**config.mk**
```make
export PLATFORM = asap7
export DESIGN_NAME = echo_request_serializer
export DESIGN_NICKNAME = d
export VERILOG_FILES = /design/src/rtl/echo_request_serializer.sv
export SDC_FILE = /design/constraint.sdc
export NUM_CORES = 1
export LEC_CHECK = 0
export BUFFER_PORTS_ARGS = -buffer_cell BUFx4_ASAP7_75t_R
export CORE_MARGIN = 3
export CORE_UTILIZATION = 50
export CORNER = BC
export CTS_BUF_LIST = BUFx8_ASAP7_75t_R
export DETAILED_ROUTE_END_ITERATION = 7
export PLACE_DENSITY = 0.79
export SLEW_MARGIN = 15
export SYNTH_ARGS = -nofsm -noshare
export SYNTH_HDL_FRONTEND = slang
export SYNTH_SLANG_ARGS = --single-unit
```
**constraint.sdc**
```tcl
# times in ps, capacitances in fF
create_clock -name CLK -period 205 [get_ports CLK]
set_clock_uncertainty 5 [all_clocks]
set_input_delay 20.5 -clock CLK [delete_from_list [all_inputs] [get_ports CLK]]
set_output_delay 20.5 -clock CLK [all_outputs]
set_load 2 [all_outputs]
```
**src/rtl/echo_request_serializer.sv**
```systemverilog
// echo_request_serializer
// Takes one 192-bit tagged request per pipe_enq handshake and sends it out as
// 32-bit beats: first a header word {len, tag[15:0]}, then the payload words.
// Messages with an unknown tag are dropped, and a saturating error counter
// records each one.
// Optional feature macro: ECHO_SERIALIZER_PREFETCH_EN adds a one-message
// holding register. While the current message is being sent, the next one
// waits in that register, so consecutive messages leave with no idle cycle.
module echo_request_serializer (
  input  logic         CLK,
  input  logic         nRST,
  input  logic         pipe_enq__ENA,
  input  logic [191:0] pipe_enq_v,
  output logic         pipe_enq__RDY,
  output logic         out_beat__ENA,
  output logic [31:0]  out_beat_data,
  output logic         out_beat_last,
  input  logic         out_beat__RDY,
  output logic [15:0]  err_count
);

  typedef enum logic [1:0] {
    IDLE    = 2'd0,
    HEADER  = 2'd1,
    PAYLOAD = 2'd2
  } state_t;

  // Only the low 16 tag bits go out in the header, and the tag has already
  // been decoded into len. The stored form is therefore {words 5..1, tag[15:0]}.
  localparam int unsigned MSG_W = 176;

  function automatic logic [MSG_W-1:0] pack_msg(input logic [191:0] v);
    return {v[191:32], v[15:0]};
  endfunction

  function automatic logic [1:0] len_of(input logic [31:0] tag);
    return (tag == 32'd2) ? 2'd3 : 2'd2;
  endfunction

  state_t             state_q, state_d;
  logic [MSG_W-1:0]   msg_q, msg_d;
  logic [1:0]         idx_q, idx_d;
  logic [1:0]         len_q, len_d;
  logic [15:0]        err_q, err_d;

  logic               enq_fire;
  logic               beat_fire;
  logic               tag_known;
  logic               at_last;
  logic               last_fire;
  logic [2:0]         word_sel;
  logic [31:0]        payload_word;

`ifdef ECHO_SERIALIZER_PREFETCH_EN
  logic [MSG_W-1:0]   hold_q, hold_d;
  logic [1:0]         hold_len_q, hold_len_d;
  logic               hold_valid_q, hold_valid_d;

  // With prefetch, a message can be taken whenever the holding slot is free.
  assign pipe_enq__RDY = nRST && !hold_valid_q;
`else
  // Without prefetch, a message is taken only while nothing is being sent.
  assign pipe_enq__RDY = nRST && (state_q == IDLE);
`endif

  assign tag_known = (pipe_enq_v[31:0] == 32'd1) || (pipe_enq_v[31:0] == 32'd2);
  assign enq_fire  = pipe_enq__ENA && pipe_enq__RDY;
  assign beat_fire = out_beat__ENA && out_beat__RDY;
  assign at_last   = (idx_q == (len_q - 2'd1));
  assign last_fire = (state_q == PAYLOAD) && beat_fire && at_last;
  assign err_count = err_q;

  // Tag-1 payload sits in words 1..2 and tag-2 payload in words 3..5.
  assign word_sel = (len_q == 2'd3) ? ({1'b0, idx_q} + 3'd3) : ({1'b0, idx_q} + 3'd1);

  // Select the payload word for the current beat index.
  always_comb begin
    // NOTE: give every combinational output a default value first, so that
    // no path through the case statements can infer a latch.
    payload_word = 32'd0;
    case (word_sel)
      3'd1:    payload_word = msg_q[47:16];
      3'd2:    payload_word = msg_q[79:48];
      3'd3:    payload_word = msg_q[111:80];
      3'd4:    payload_word = msg_q[143:112];
      3'd5:    payload_word = msg_q[175:144];
      default: payload_word = 32'd0;
    endcase
  end

  // Beat outputs depend only on registered state, so they stay stable during a stall.
  always_comb begin
    out_beat__ENA = 1'b0;
    out_beat_data = 32'd0;
    out_beat_last = 1'b0;
    case (state_q)
      HEADER: begin
        out_beat__ENA = 1'b1;
        out_beat_data = {14'd0, len_q, msg_q[15:0]};
      end
      PAYLOAD: begin
        out_beat__ENA = 1'b1;
        out_beat_data = payload_word;
        out_beat_last = at_last;
      end
      default: ;
    endcase
  end

  // Next-state logic: message capture, beat sequencing and error counting.
  always_comb begin
    state_d = state_q;
    msg_d   = msg_q;
    idx_d   = idx_q;
    len_d   = len_q;
    err_d   = err_q;
`ifdef ECHO_SERIALIZER_PREFETCH_EN
    hold_d       = hold_q;
    hold_len_d   = hold_len_q;
    hold_valid_d = hold_valid_q;
`endif

    if (enq_fire && !tag_known && (err_q != 16'hFFFF)) begin
      err_d = err_q + 16'd1;
    end

    case (state_q)
      IDLE: begin
        if (enq_fire && tag_known) begin
          msg_d   = pack_msg(pipe_enq_v);
          len_d   = len_of(pipe_enq_v[31:0]);
          state_d = HEADER;
        end
      end
      HEADER: begin
        if (beat_fire) begin
          idx_d   = 2'd0;
          state_d = PAYLOAD;
        end
      end
      PAYLOAD: begin
        if (beat_fire) begin
          idx_d = idx_q + 2'd1;
          if (at_last) begin
            idx_d   = 2'd0;
            state_d = IDLE;
`ifdef ECHO_SERIALIZER_PREFETCH_EN
            if (hold_valid_q) begin
              msg_d        = hold_q;
              len_d        = hold_len_q;
              hold_valid_d = 1'b0;
              state_d      = HEADER;
            end else if (enq_fire && tag_known) begin
              msg_d   = pack_msg(pipe_enq_v);
              len_d   = len_of(pipe_enq_v[31:0]);
              state_d = HEADER;
            end
`endif
          end
        end
      end
      default: state_d = IDLE;
    endcase

`ifdef ECHO_SERIALIZER_PREFETCH_EN
    // A message arriving during serialization is parked, unless the final
    // beat leaves at the same edge; in that case it is loaded directly above.
    if (enq_fire && tag_known && (state_q != IDLE) && !(last_fire && !hold_valid_q)) begin
      hold_d       = pack_msg(pipe_enq_v);
      hold_len_d   = len_of(pipe_enq_v[31:0]);
      hold_valid_d = 1'b1;
    end
`else
    if (last_fire) begin
      idx_d = 2'd0;
    end
`endif
  end

  // Control state registers with synchronous active-low reset.
  always_ff @(posedge CLK) begin
    // NOTE: sequential state uses non-blocking assignments only, so every
    // register samples pre-edge values regardless of block ordering.
    if (!nRST) begin
      state_q <= IDLE;
      idx_q   <= 2'd0;
      len_q   <= 2'd0;
      err_q   <= 16'd0;
    end else begin
      state_q <= state_d;
      idx_q   <= idx_d;
      len_q   <= len_d;
      err_q   <= err_d;
    end
  end

  // Message payload storage; contents are qualified by the state/valid bits.
  always_ff @(posedge CLK) begin
    // NOTE: wide data registers are left unreset; nothing reads them until a
    // capture has set the matching state or valid bit.
    msg_q <= msg_d;
  end

`ifdef ECHO_SERIALIZER_PREFETCH_EN
  // Holding slot valid flag, cleared by reset.
  always_ff @(posedge CLK) begin
    if (!nRST) begin
      hold_valid_q <= 1'b0;
    end else begin
      hold_valid_q <= hold_valid_d;
    end
  end

  // Holding slot contents.
  always_ff @(posedge CLK) begin
    hold_q     <= hold_d;
    hold_len_q <= hold_len_d;
  end
`endif

endmodule

```
==> results of run 1 <==
final timing paths:
path              slack (ps)                 to          start
hold / removal             2         state_q[0]  out_beat__RDY
setup reg to reg         -32          msg_q[85]     state_q[0]
setup / recovery         -65  out_beat_data[16]       len_q[0]
hold reg to reg           34           msg_q[0]       msg_q[0]
cell families (layout without fill, tap and decap cells):
kind of cell           Yosys count  count (layout)  synth area share (%)
AO/OA/AOI/OAI                  312             312                  28.9
AND/OR/NAND/NOR                269             269                  19.6
flip-flops                     198             198                  46.2
buffers and inverters           87             770                  4.99
XOR/XNOR                         3               3                 0.385
per-stage QoR:
stage,area [um^2],setup TNS (ps),instances
global placement,157,-3161,1244
floorplan,126,0,869
detailed placement,157,-3353,1244
CTS,185,-2347,1554
finish,209,-5540,1666
global route,209,-6420,1666
flip-flops by register name, indices dropped and copies added, names as in the netlist:
name       count
state_q        2
len_q          2
msg_q        176
err_count     16
idx_q          2
timing repair:
| item | CTS | global route |
|---|---|---|
| pin swaps | 18 | 21 |
| hold endpoints to repair | 163 | 33 |
| endpoints found under the setup margin | 34 | 197 |
| gates resized for setup | 65 | 234 |
| hold buffers | 260 | 62 |
| setup buffers | 14 | 30 |
| cloned | 4 | 21 |
metal layers:
metal	share of wire (%)	global-route usage [%]	wire length [um]
M2	31	18.1	1390
M3	49	18.1	2240
M4	13	5.33	593
M5	7.4	5.06	337
M6	0	0	0
M7	0	0	0
cell usage after synthesis, types with 3 or more instances:
cell and number:
AND3x1 14, OR2x2 5, AOI21x1 19, OA22x2 32, OA222x2 32, OR4x1 13
INVx1 24, BUFx2 54, OR3x1 10, NAND2x1 174, AND5x1 8, OA211x2 5
OR5x1 3, NOR2x1 25, AO21x1 32, AND4x1 3, AND2x2 9, DFFHQNx1 198
OAI21x1 19, NOR3x1 3, BUFx6f 8, OA21x2 169
power by group:
| group | switching [mW] | total (mW) | leakage [nW] | internal (mW) |
|---|---|---|---|---|
| Sequential | 0.000552 | 1.45 | 25.5 | 1.45 |
| Combinational | 0.0822 | 0.316 | 150 | 0.234 |
| Clock | 0.649 | 1.12 | 4.31 | 0.471 |
| Total | 0.732 | 2.88 | 179 | 2.15 |
cell type report:
| type | instances | area (um^2) |
|---|---|---|
| clock buffers | 18 | 3.15 |
| clock inverters | 14 | 2.92 |
| fillers | 845 | 34.2 |
| inverters | 24 | 1.12 |
| multi-input cells | 584 | 69.9 |
| flip-flops and latches | 198 | 57.8 |
| well taps | 114 | 3.32 |
| repair buffers | 714 | 70.4 |
critical path: stages, from the launching register on:
cell	delay (ps)
DFFHQNx2	49
BUFx3	18
OR4x2	39
BUFx6f	18
OA222x2	23
AO21x1	19
OAI21x1	8
BUFx4f	16
==> reports/summary.txt, run 1 <==
Max Cap Viol = 0
Maximum clock rate = 3710 MHz
Finished Core Util = 85.9%
Max-slew violation count = 0
Clock Tree Root = BUFx8
Status = complete, but fails checks
Unrepaired setup endpoints after global routing = true
Rel. slew slack = 83.3%
PortBufs = 246
ANT nets after route = 0
Crit start category = register
Worst-path fanout max = 6
Power per cell area = 13800 mW/mm^2
Final period utilization = 131%
Total GRT Usage = 9.48%
Post-DP HPWL = 2.69 mm
Net Count, Synth = 1065
Core ar. = 243 um^2
First-iteration detailed-routing DRC count = 199
Failing checks = setup timing
Drt wl/cell = 2.74 um
Post-Syn Area per Cell = 0.144 um^2
Ys async rst share = 0%
Worst R2R Path Depth = 9
Hold Fails Final Rpt = 0
Type of the worst setup path = register to output pin
TritonCTS clock tree = built
Area Growth Syn to Fin = 66.9%
Post-DR vias/cell = 7.04
# rows = 57
Area contributors post-synth = DFFHQNx1 (46%), OA21x2 (14%), NAND2x1 (12%)
DRT Pass-1 Iters = 4
Hold Path Cell Cnt = 4
H-tree depth = 4
Drt drc = 0
Final setup viols = 196
Worst slack at placement = -24.4 ps
Routed WL = 4.56 mm
# IOs = 247
Ant diodes = 0
Share of post-route cells with drive strength above 1 = 74.5%
Synth top area share = 46.2%
Clock sink count = 198
Tot Pwr = 2.88 mW
Die ar. = 476 um^2
Skew-Pair Late Insertion Delay = 49 ps
Fin nets = 1735
Max rail drop VDD = 8.28 mV
Post-synth top flop = DFFHQNx1
Crit path time final = 270 ps
Die Height = 21.8 um
WP data required = 180 ps
Worst slew pin tran = 53.5 ps
Unique masters post-synth = 30
Overflow after GRT = 0
Commonest non-fill, non-tap cell in the layout = BUFx2
Crit end category = output pin
Most frequent cells in the layout = BUFx2 (323), BUFx4 (212), DFFHQNx1 (196)
Arrival time worst endpoint = 244 ps
Post-synth top area cell = DFFHQNx1
Largest net degree at the start of global routing = 42
Total CTS buffers = 17
Vias = 11.7k
Synth Warn # = 1
Vias in the first global route = 10.4k
Flops & latches, synth = 198
Cells after Synth = 869
Starting Density = 51.5%
Seq/Total Area, Yosys = 46.2%
CTS clock-pin slew for the worst setup and hold paths = 16 ps
Clock Path Buffers = 2
First-pass GRT wire length = 5.72 mm
Type of the most critical hold path = primary input to register
Final GP Congestion = 0.544
Setup WS post-layout = -64.5 ps
Horiz. Die Dim = 21.8 um
WHS = 1.53 ps
Leakage = 179 nW
Post-Syn Area = 125 um^2
Power figures use the tool's default switching activity.
==> run 2, diff against run 1 <==
--- a/config.mk
+++ b/config.mk
@@ -11,7 +11,7 @@
 export CORNER = BC
 export CTS_BUF_LIST = BUFx8_ASAP7_75t_R
 export DETAILED_ROUTE_END_ITERATION = 7
-export PLACE_DENSITY = 0.79
+export PLACE_DENSITY = 0.77
 export SLEW_MARGIN = 15
 export SYNTH_ARGS = -nofsm -noshare
 export SYNTH_HDL_FRONTEND = slang
==> reports/summary.txt, run 2 (synthesis results as in run 1) <==
Status = complete, but fails checks
Failing checks = setup timing
Unrepaired setup endpoints after global routing = true
Clock share of power = 37.6% (-1.2 points)
Crit end category = output pin
Share of post-route cells with drive strength above 1 = 73.9% (-0.56 points)
Worst R2R Path Depth = 9 (unchanged)
Net Sw Power = 0.702 mW (-4.0%)
CP max stage delay = 48 ps (about the same)
Worst slew pin tran = 56.4 ps (+2.93 ps)
First-pass GRT wire length = 5.65 mm (-1.2%)
M3 WL post-DR = 2.02 mm (-9.7%)
PortBufs = 246 (unchanged)
Largest register by flop count = msg_q
Overflow after GRT = 0 (unchanged)
Busiest metal layer after global routing = M3
Worst slack at placement = -24.0 ps (+0.390 ps)
Crit path time final = 272 ps (+2.66 ps)
Clock sink count = 198 (unchanged)
TritonCTS clock tree = built
Largest register FFs = 176 (unchanged)
Skew-Pair Late Insertion Delay = 52 ps (+3 ps)
Internal cell power = 2.12 mW (-1.5%)
Core ar. = 243 um^2 (unchanged)
Max-slew violation count = 0 (unchanged)
Logic pwr share = 11.1% (about the same)
Area after DPL = 158 um^2 (+0.26%)
Fin nets = 1722 (-0.75%)
Max rail drop VDD = 8.06 mV (-2.7%)
Leakage = 174 nW (-3.2%)
Drt wl/cell = 2.56 um (-6.3%)
Clock Path Buffers = 2 (unchanged)
Rel. slew slack = 82.4% (-0.92 points)
Total CTS buffers = 17 (unchanged)
Design Area, Final = 205 um^2 (-1.8%)
Power per cell area = 13800 mW/mm^2 (-0.30%)
Total GRT Usage = 9.29% (-0.19 points)
Final setup viols = 197 (+0.51%)
Die Height = 21.8 um (unchanged)
ANT nets after route = 0 (unchanged)
Final TNS setup = -4603 ps (+937 ps)
Post-DP HPWL = 2.72 mm (+0.95%)
Sequential share of power = 51.3% (+1.1 points)
Crit start category = register
Fill count = 915 (+8.3%)
M3 Usage GRT = 17.4% (-0.70 points)
Clock Tree Root = BUFx8
Starting Density = 51.5% (unchanged)
Arrival time worst endpoint = 247 ps (+3 ps)
Vias in the first global route = 10.4k (+0.13%)
WP data required = 180 ps (about the same)
Horiz. Die Dim = 21.8 um (unchanged)
Setup WS post-layout = -67.2 ps (-2.66 ps)
Hold Fails Final Rpt = 0 (unchanged)
Area Growth Syn to Fin = 63.8%
WL M4 = 540 um (-8.9%)
WL M2 = 1.33 mm (-4.6%)
CTS clock-pin slew for the worst setup and hold paths = 15 ps (about the same)
Largest net degree at the start of global routing = 30 (-29%)
Type of the most critical hold path = primary input to register
Max Cap Viol = 0 (unchanged)
CP max-delay cell = DFFHQNx1
Final period utilization = 133% (+1.3 points)
M4 usage = 5.31% (-0.016 points)
Routed WL = 4.24 mm (-7.1%)
Layout Cells excl Fill = 1652 (-0.84%)
Drt drc = 0 (unchanged)
Ant diodes = 0 (unchanged)
Most frequent cells in the layout = BUFx2 (323), BUFx4 (212), DFFHQNx1 (197)
Type of the worst setup path = register to output pin
CP Cell Sequence = BUFx3, OR4x2, BUFx6f, OA222x2, AO21x1, OAI21x1, BUFx4f
Die ar. = 476 um^2 (unchanged)
# rows = 57 (unchanged)
Post-DR vias/cell = 6.88 (-2.2%)
Commonest non-fill, non-tap cell in the layout = BUFx2
Maximum clock rate = 3670 MHz (-0.98%)
M2 Track Usage GR = 17.4% (-0.70 points)
Final GP Congestion = 0.549 (+0.88%)
Worst-path fanout max = 5 (-1)
Placed cells = 1254 (+0.80%)
First-iteration detailed-routing DRC count = 157 (-21%)
DRT Pass-1 Iters = 4 (unchanged)
Hold Path Cell Cnt = 4 (unchanged)
Switching share of power = 24.9% (-0.49 points)
Vias = 11.4k (-3.0%)
H-tree depth = 4 (unchanged)
WHS = 2.57 ps (+1.03 ps)
# IOs = 247 (unchanged)
==> run 2: power by group through the flow <==
stage | Sequential [mW] | Clock, mW | Combinational (mW)
2_1_floorplan | 1.50 | 0 | 0.0198
3_3_place_gp | 1.50 | 0 | 0.167
3_5_place_dp | 1.50 | 0 | 0.168
4_1_cts | 1.45 | 1.05 | 0.278
5_1_grt | 1.45 | 1.10 | 0.323
6_report | 1.45 | 1.06 | 0.313
==> run 2: per-layer routing <==
metal,vias to the layer above,part of all wire [%]
M7,-,0
M6,0,0
M5,0,8.2
M4,219,13
M3,737,48
M2,6022,31
M1,4390,-
==> run 2: timing repair <==
action                                  CTS  global route
endpoints found under the setup margin   34           201
resized for setup                        74           211
pin swaps                                21            17
hold endpoints to repair                163            32
setup buffers                            12            20
cloned                                    2            12
hold buffers                            262            60
==> run 2: final cells by class <==
class | instances | area [um^2] | share of cell area (%)
Clock buffer | 17 | 2.97 | 1.45
Clock inverter | 14 | 2.20 | 1.08
Inverter | 24 | 1.11 | 0.541
Multi-Input combinational cell | 585 | 69.6 | 34.0
Sequential cell | 198 | 57.8 | 28.2
Tap cell | 114 | 3.32 | 1.62
Timing Repair Buffer | 700 | 67.8 | 33.1
==> run 2: final timing paths <==
check                              startpoint           endpoint  slack [ps]
worst min register to register       msg_q[0]           msg_q[0]          34
worst max register to register     state_q[0]          msg_q[79]         -23
worst min-delay path            out_beat__RDY         state_q[0]           3
worst max-delay path                 len_q[0]  out_beat_data[17]         -67
==> run 2: critical path, delay by kind of cell (launching register included) <==
family                 cells  cell delay [ps]
AOI/OAI and AO/OA          3               49
buffers and inverters      3               55
DFF                        1               48
and+or+nand+nor            1               42
==> run 2: per-stage QoR <==
step                util, %  total power, mW
global route           84.4             2.87
CTS                    76.3             2.78
finish                 84.4             2.82
global placement       65.0             1.67
floorplan                 -             1.52
detailed placement     65.0             1.67
==> run 3, diff against run 2 <==
--- a/config.mk
+++ b/config.mk
@@ -5,13 +5,14 @@
 export SDC_FILE = /design/constraint.sdc
 export NUM_CORES = 1
 export LEC_CHECK = 0
-export BUFFER_PORTS_ARGS = -buffer_cell BUFx4_ASAP7_75t_R
+export BUFFER_PORTS_ARGS = -buffer_cell BUFx3_ASAP7_75t_R
 export CORE_MARGIN = 3
 export CORE_UTILIZATION = 50
 export CORNER = BC
 export CTS_BUF_LIST = BUFx8_ASAP7_75t_R
 export DETAILED_ROUTE_END_ITERATION = 7
 export PLACE_DENSITY = 0.77
+export RECOVER_POWER = 50
 export SLEW_MARGIN = 15
 export SYNTH_ARGS = -nofsm -noshare
 export SYNTH_HDL_FRONTEND = slang
==> reports/summary.txt, run 3 (synthesis results as in run 1) <==
CP max-delay cell = DFFHQNx1
WP data required = 180 ps (about the same)
Overflow after GRT = 0 (unchanged)
Drt drc = 0 (unchanged)
Worst slack at placement = -18.2 ps (+5.75 ps)
Largest register FFs = 176 (unchanged)
Die Height = 21.8 um (unchanged)
Area Growth Syn to Fin = 65.4%
M3 WL post-DR = 2.23 mm (+10%)
Max-slew violation count = 0 (unchanged)
Routed WL = 4.56 mm (+7.7%)
Final GP Congestion = 0.539 (-1.7%)
Maximum clock rate = 3680 MHz (+0.27%)
Crit start category = register
Post-DP HPWL = 2.66 mm (-2.0%)
Status = complete, but fails checks
Post-DR vias/cell = 6.97 (+1.3%)
CP endpoint = out_beat_data[6]
Placed cells = 1252 (-0.16%)
Leakage = 172 nW (-0.68%)
Unrepaired setup endpoints after global routing = true
Fin nets = 1799 (+4.5%)
WL M4 = 604 um (+12%)
Tot Pwr = 2.90 mW (+2.7%)
Final period utilization = 132% (-0.36 points)
Total CTS buffers = 17 (unchanged)
Max rail drop VDD = 7.27 mV (-9.8%)
CTS clock-pin slew for the worst setup and hold paths = 21 ps (+6 ps)
Arrival time worst endpoint = 246 ps (about the same)
Core ar. = 243 um^2 (unchanged)
Type of the worst setup path = register to output pin
WP buf/inv = 3 (unchanged)
Commonest non-fill, non-tap cell in the layout = BUFx2
Setup WS post-layout = -66.4 ps (+0.746 ps)
Crit path time final = 271 ps (-0.746 ps)
Crit end category = output pin
Ant diodes = 0 (unchanged)
CP max stage delay = 48 ps (about the same)
Worst r2r src = state_q[0]
# rows = 57 (unchanged)
Starting Density = 51.5% (unchanged)
Crit path top cell by count = BUFx3
Power per cell area = 14000 mW/mm^2 (+1.7%)
Horiz. Die Dim = 21.8 um (unchanged)
Drt wl/cell = 2.64 um (+2.9%)
Rel. slew slack = 82.4% (about the same)
Hold Fails Final Rpt = 0 (unchanged)
CP Cell Sequence = BUFx3, OR4x2, BUFx2, OA222x2, AO21x1, OAI21x1, BUFx3
R2R setup slack = -34 ps (-11 ps)
WL M2 = 1.35 mm (+1.6%)
WP depth = 7 (unchanged)
Worst R2R Path Depth = 9 (unchanged)
Clock Path Buffers = 2 (unchanged)
Largest register by flop count = msg_q
ANT nets after route = 0 (unchanged)
First-pass GRT wire length = 5.62 mm (-0.58%)
Type of the most critical hold path = primary input to register
Final setup viols = 198 (+0.51%)
Layout Cells excl Fill = 1730 (+4.7%)
Failing checks = setup timing
Skew-Pair Late Insertion Delay = 51 ps (about the same)
Most frequent cells in the layout = BUFx2 (417), BUFx3 (293), DFFHQNx1 (197)
Max Cap Viol = 0 (unchanged)
Share of post-route cells with drive strength above 1 = 74.1% (+0.21 points)
Worst-path fanout max = 5 (unchanged)
Largest net degree at the start of global routing = 35 (+17%)
DRT Pass-1 Iters = 4 (unchanged)
Vias = 12.1k (+6.1%)
Design Area, Final = 207 um^2 (+0.96%)
Die ar. = 476 um^2 (unchanged)
Clock sink count = 198 (unchanged)
Area after DPL = 154 um^2 (-2.1%)
CP Launch Point = len_q[0]
H-tree depth = 4 (unchanged)
Clock Tree Root = BUFx8
First-iteration detailed-routing DRC count = 164 (+4.5%)
R2R Path End = msg_q[84]
Crit-path leading delay family = buffers and inverters
Total GRT Usage = 9.20% (-0.086 points)
Final TNS setup = -6266 ps (-1663 ps)
TritonCTS clock tree = built
Worst slew pin tran = 56.4 ps (-0.0147 ps)
PortBufs = 246 (unchanged)
Vias in the first global route = 10.4k (+0.73%)
# IOs = 247 (unchanged)
run 3: stage by stage:
step	util, %	hold slack, ps
3_5_place_dp	63.6	31.8
3_3_place_gp	63.6	31.7
6_report	85.2	0.624
2_1_floorplan	-	21.1
5_1_grt	85.2	-1.75
4_1_cts	74.6	-22.7
run 3: routing by layer:
metal  vias to the layer above  GRT usage [%]
M5                           2           5.51
M6                           0              0
M4                         236           5.57
M2                        6362           17.2
M7                           -              0
M3                         913           17.2
M1                        4544              -
run 3: worst min-delay path: stages:
cell    delay (ps)
BUFx2           11
BUFx3           11
BUFx2           12
OA21x2          16
run 3: area by class of cell:
class	count	area (um^2)
repair buffers	778	69.5
clock inverters	14	3.34
multi-input cells	584	68.6
clock buffers	18	3.15
fillers	847	36.0
inverters	24	1.11
well taps	114	3.32
flip-flops and latches	198	57.8
run 3: timing repair:
action	CTS	global route
hold buffers	260	140
hold endpoints to repair	173	115
pin swaps	9	8
gates cloned	3	18
setup endpoints to repair	34	186
setup buffers	8	18
gates resized for setup	15	207
run 3: worst min path at each step:
stage,cells past startpoint,from,end,slack [ps]
floorplan,1,pipe_enq_v[116],msg_q[100],21
global placement,2,pipe_enq_v[173],msg_q[157],32
detailed placement,2,pipe_enq_v[108],msg_q[92],32
CTS,2,pipe_enq_v[92],msg_q[76],-23
global route,4,pipe_enq_v[80],msg_q[64],-2
finish,4,pipe_enq_v[80],msg_q[64],0.6
run 3: power by group:
part,total (mW),internal (mW),switching [mW]
Clock,1.12,0.472,0.649
Sequential,1.45,1.45,0.000564
Combinational,0.329,0.234,0.0946
Total,2.90,2.15,0.745
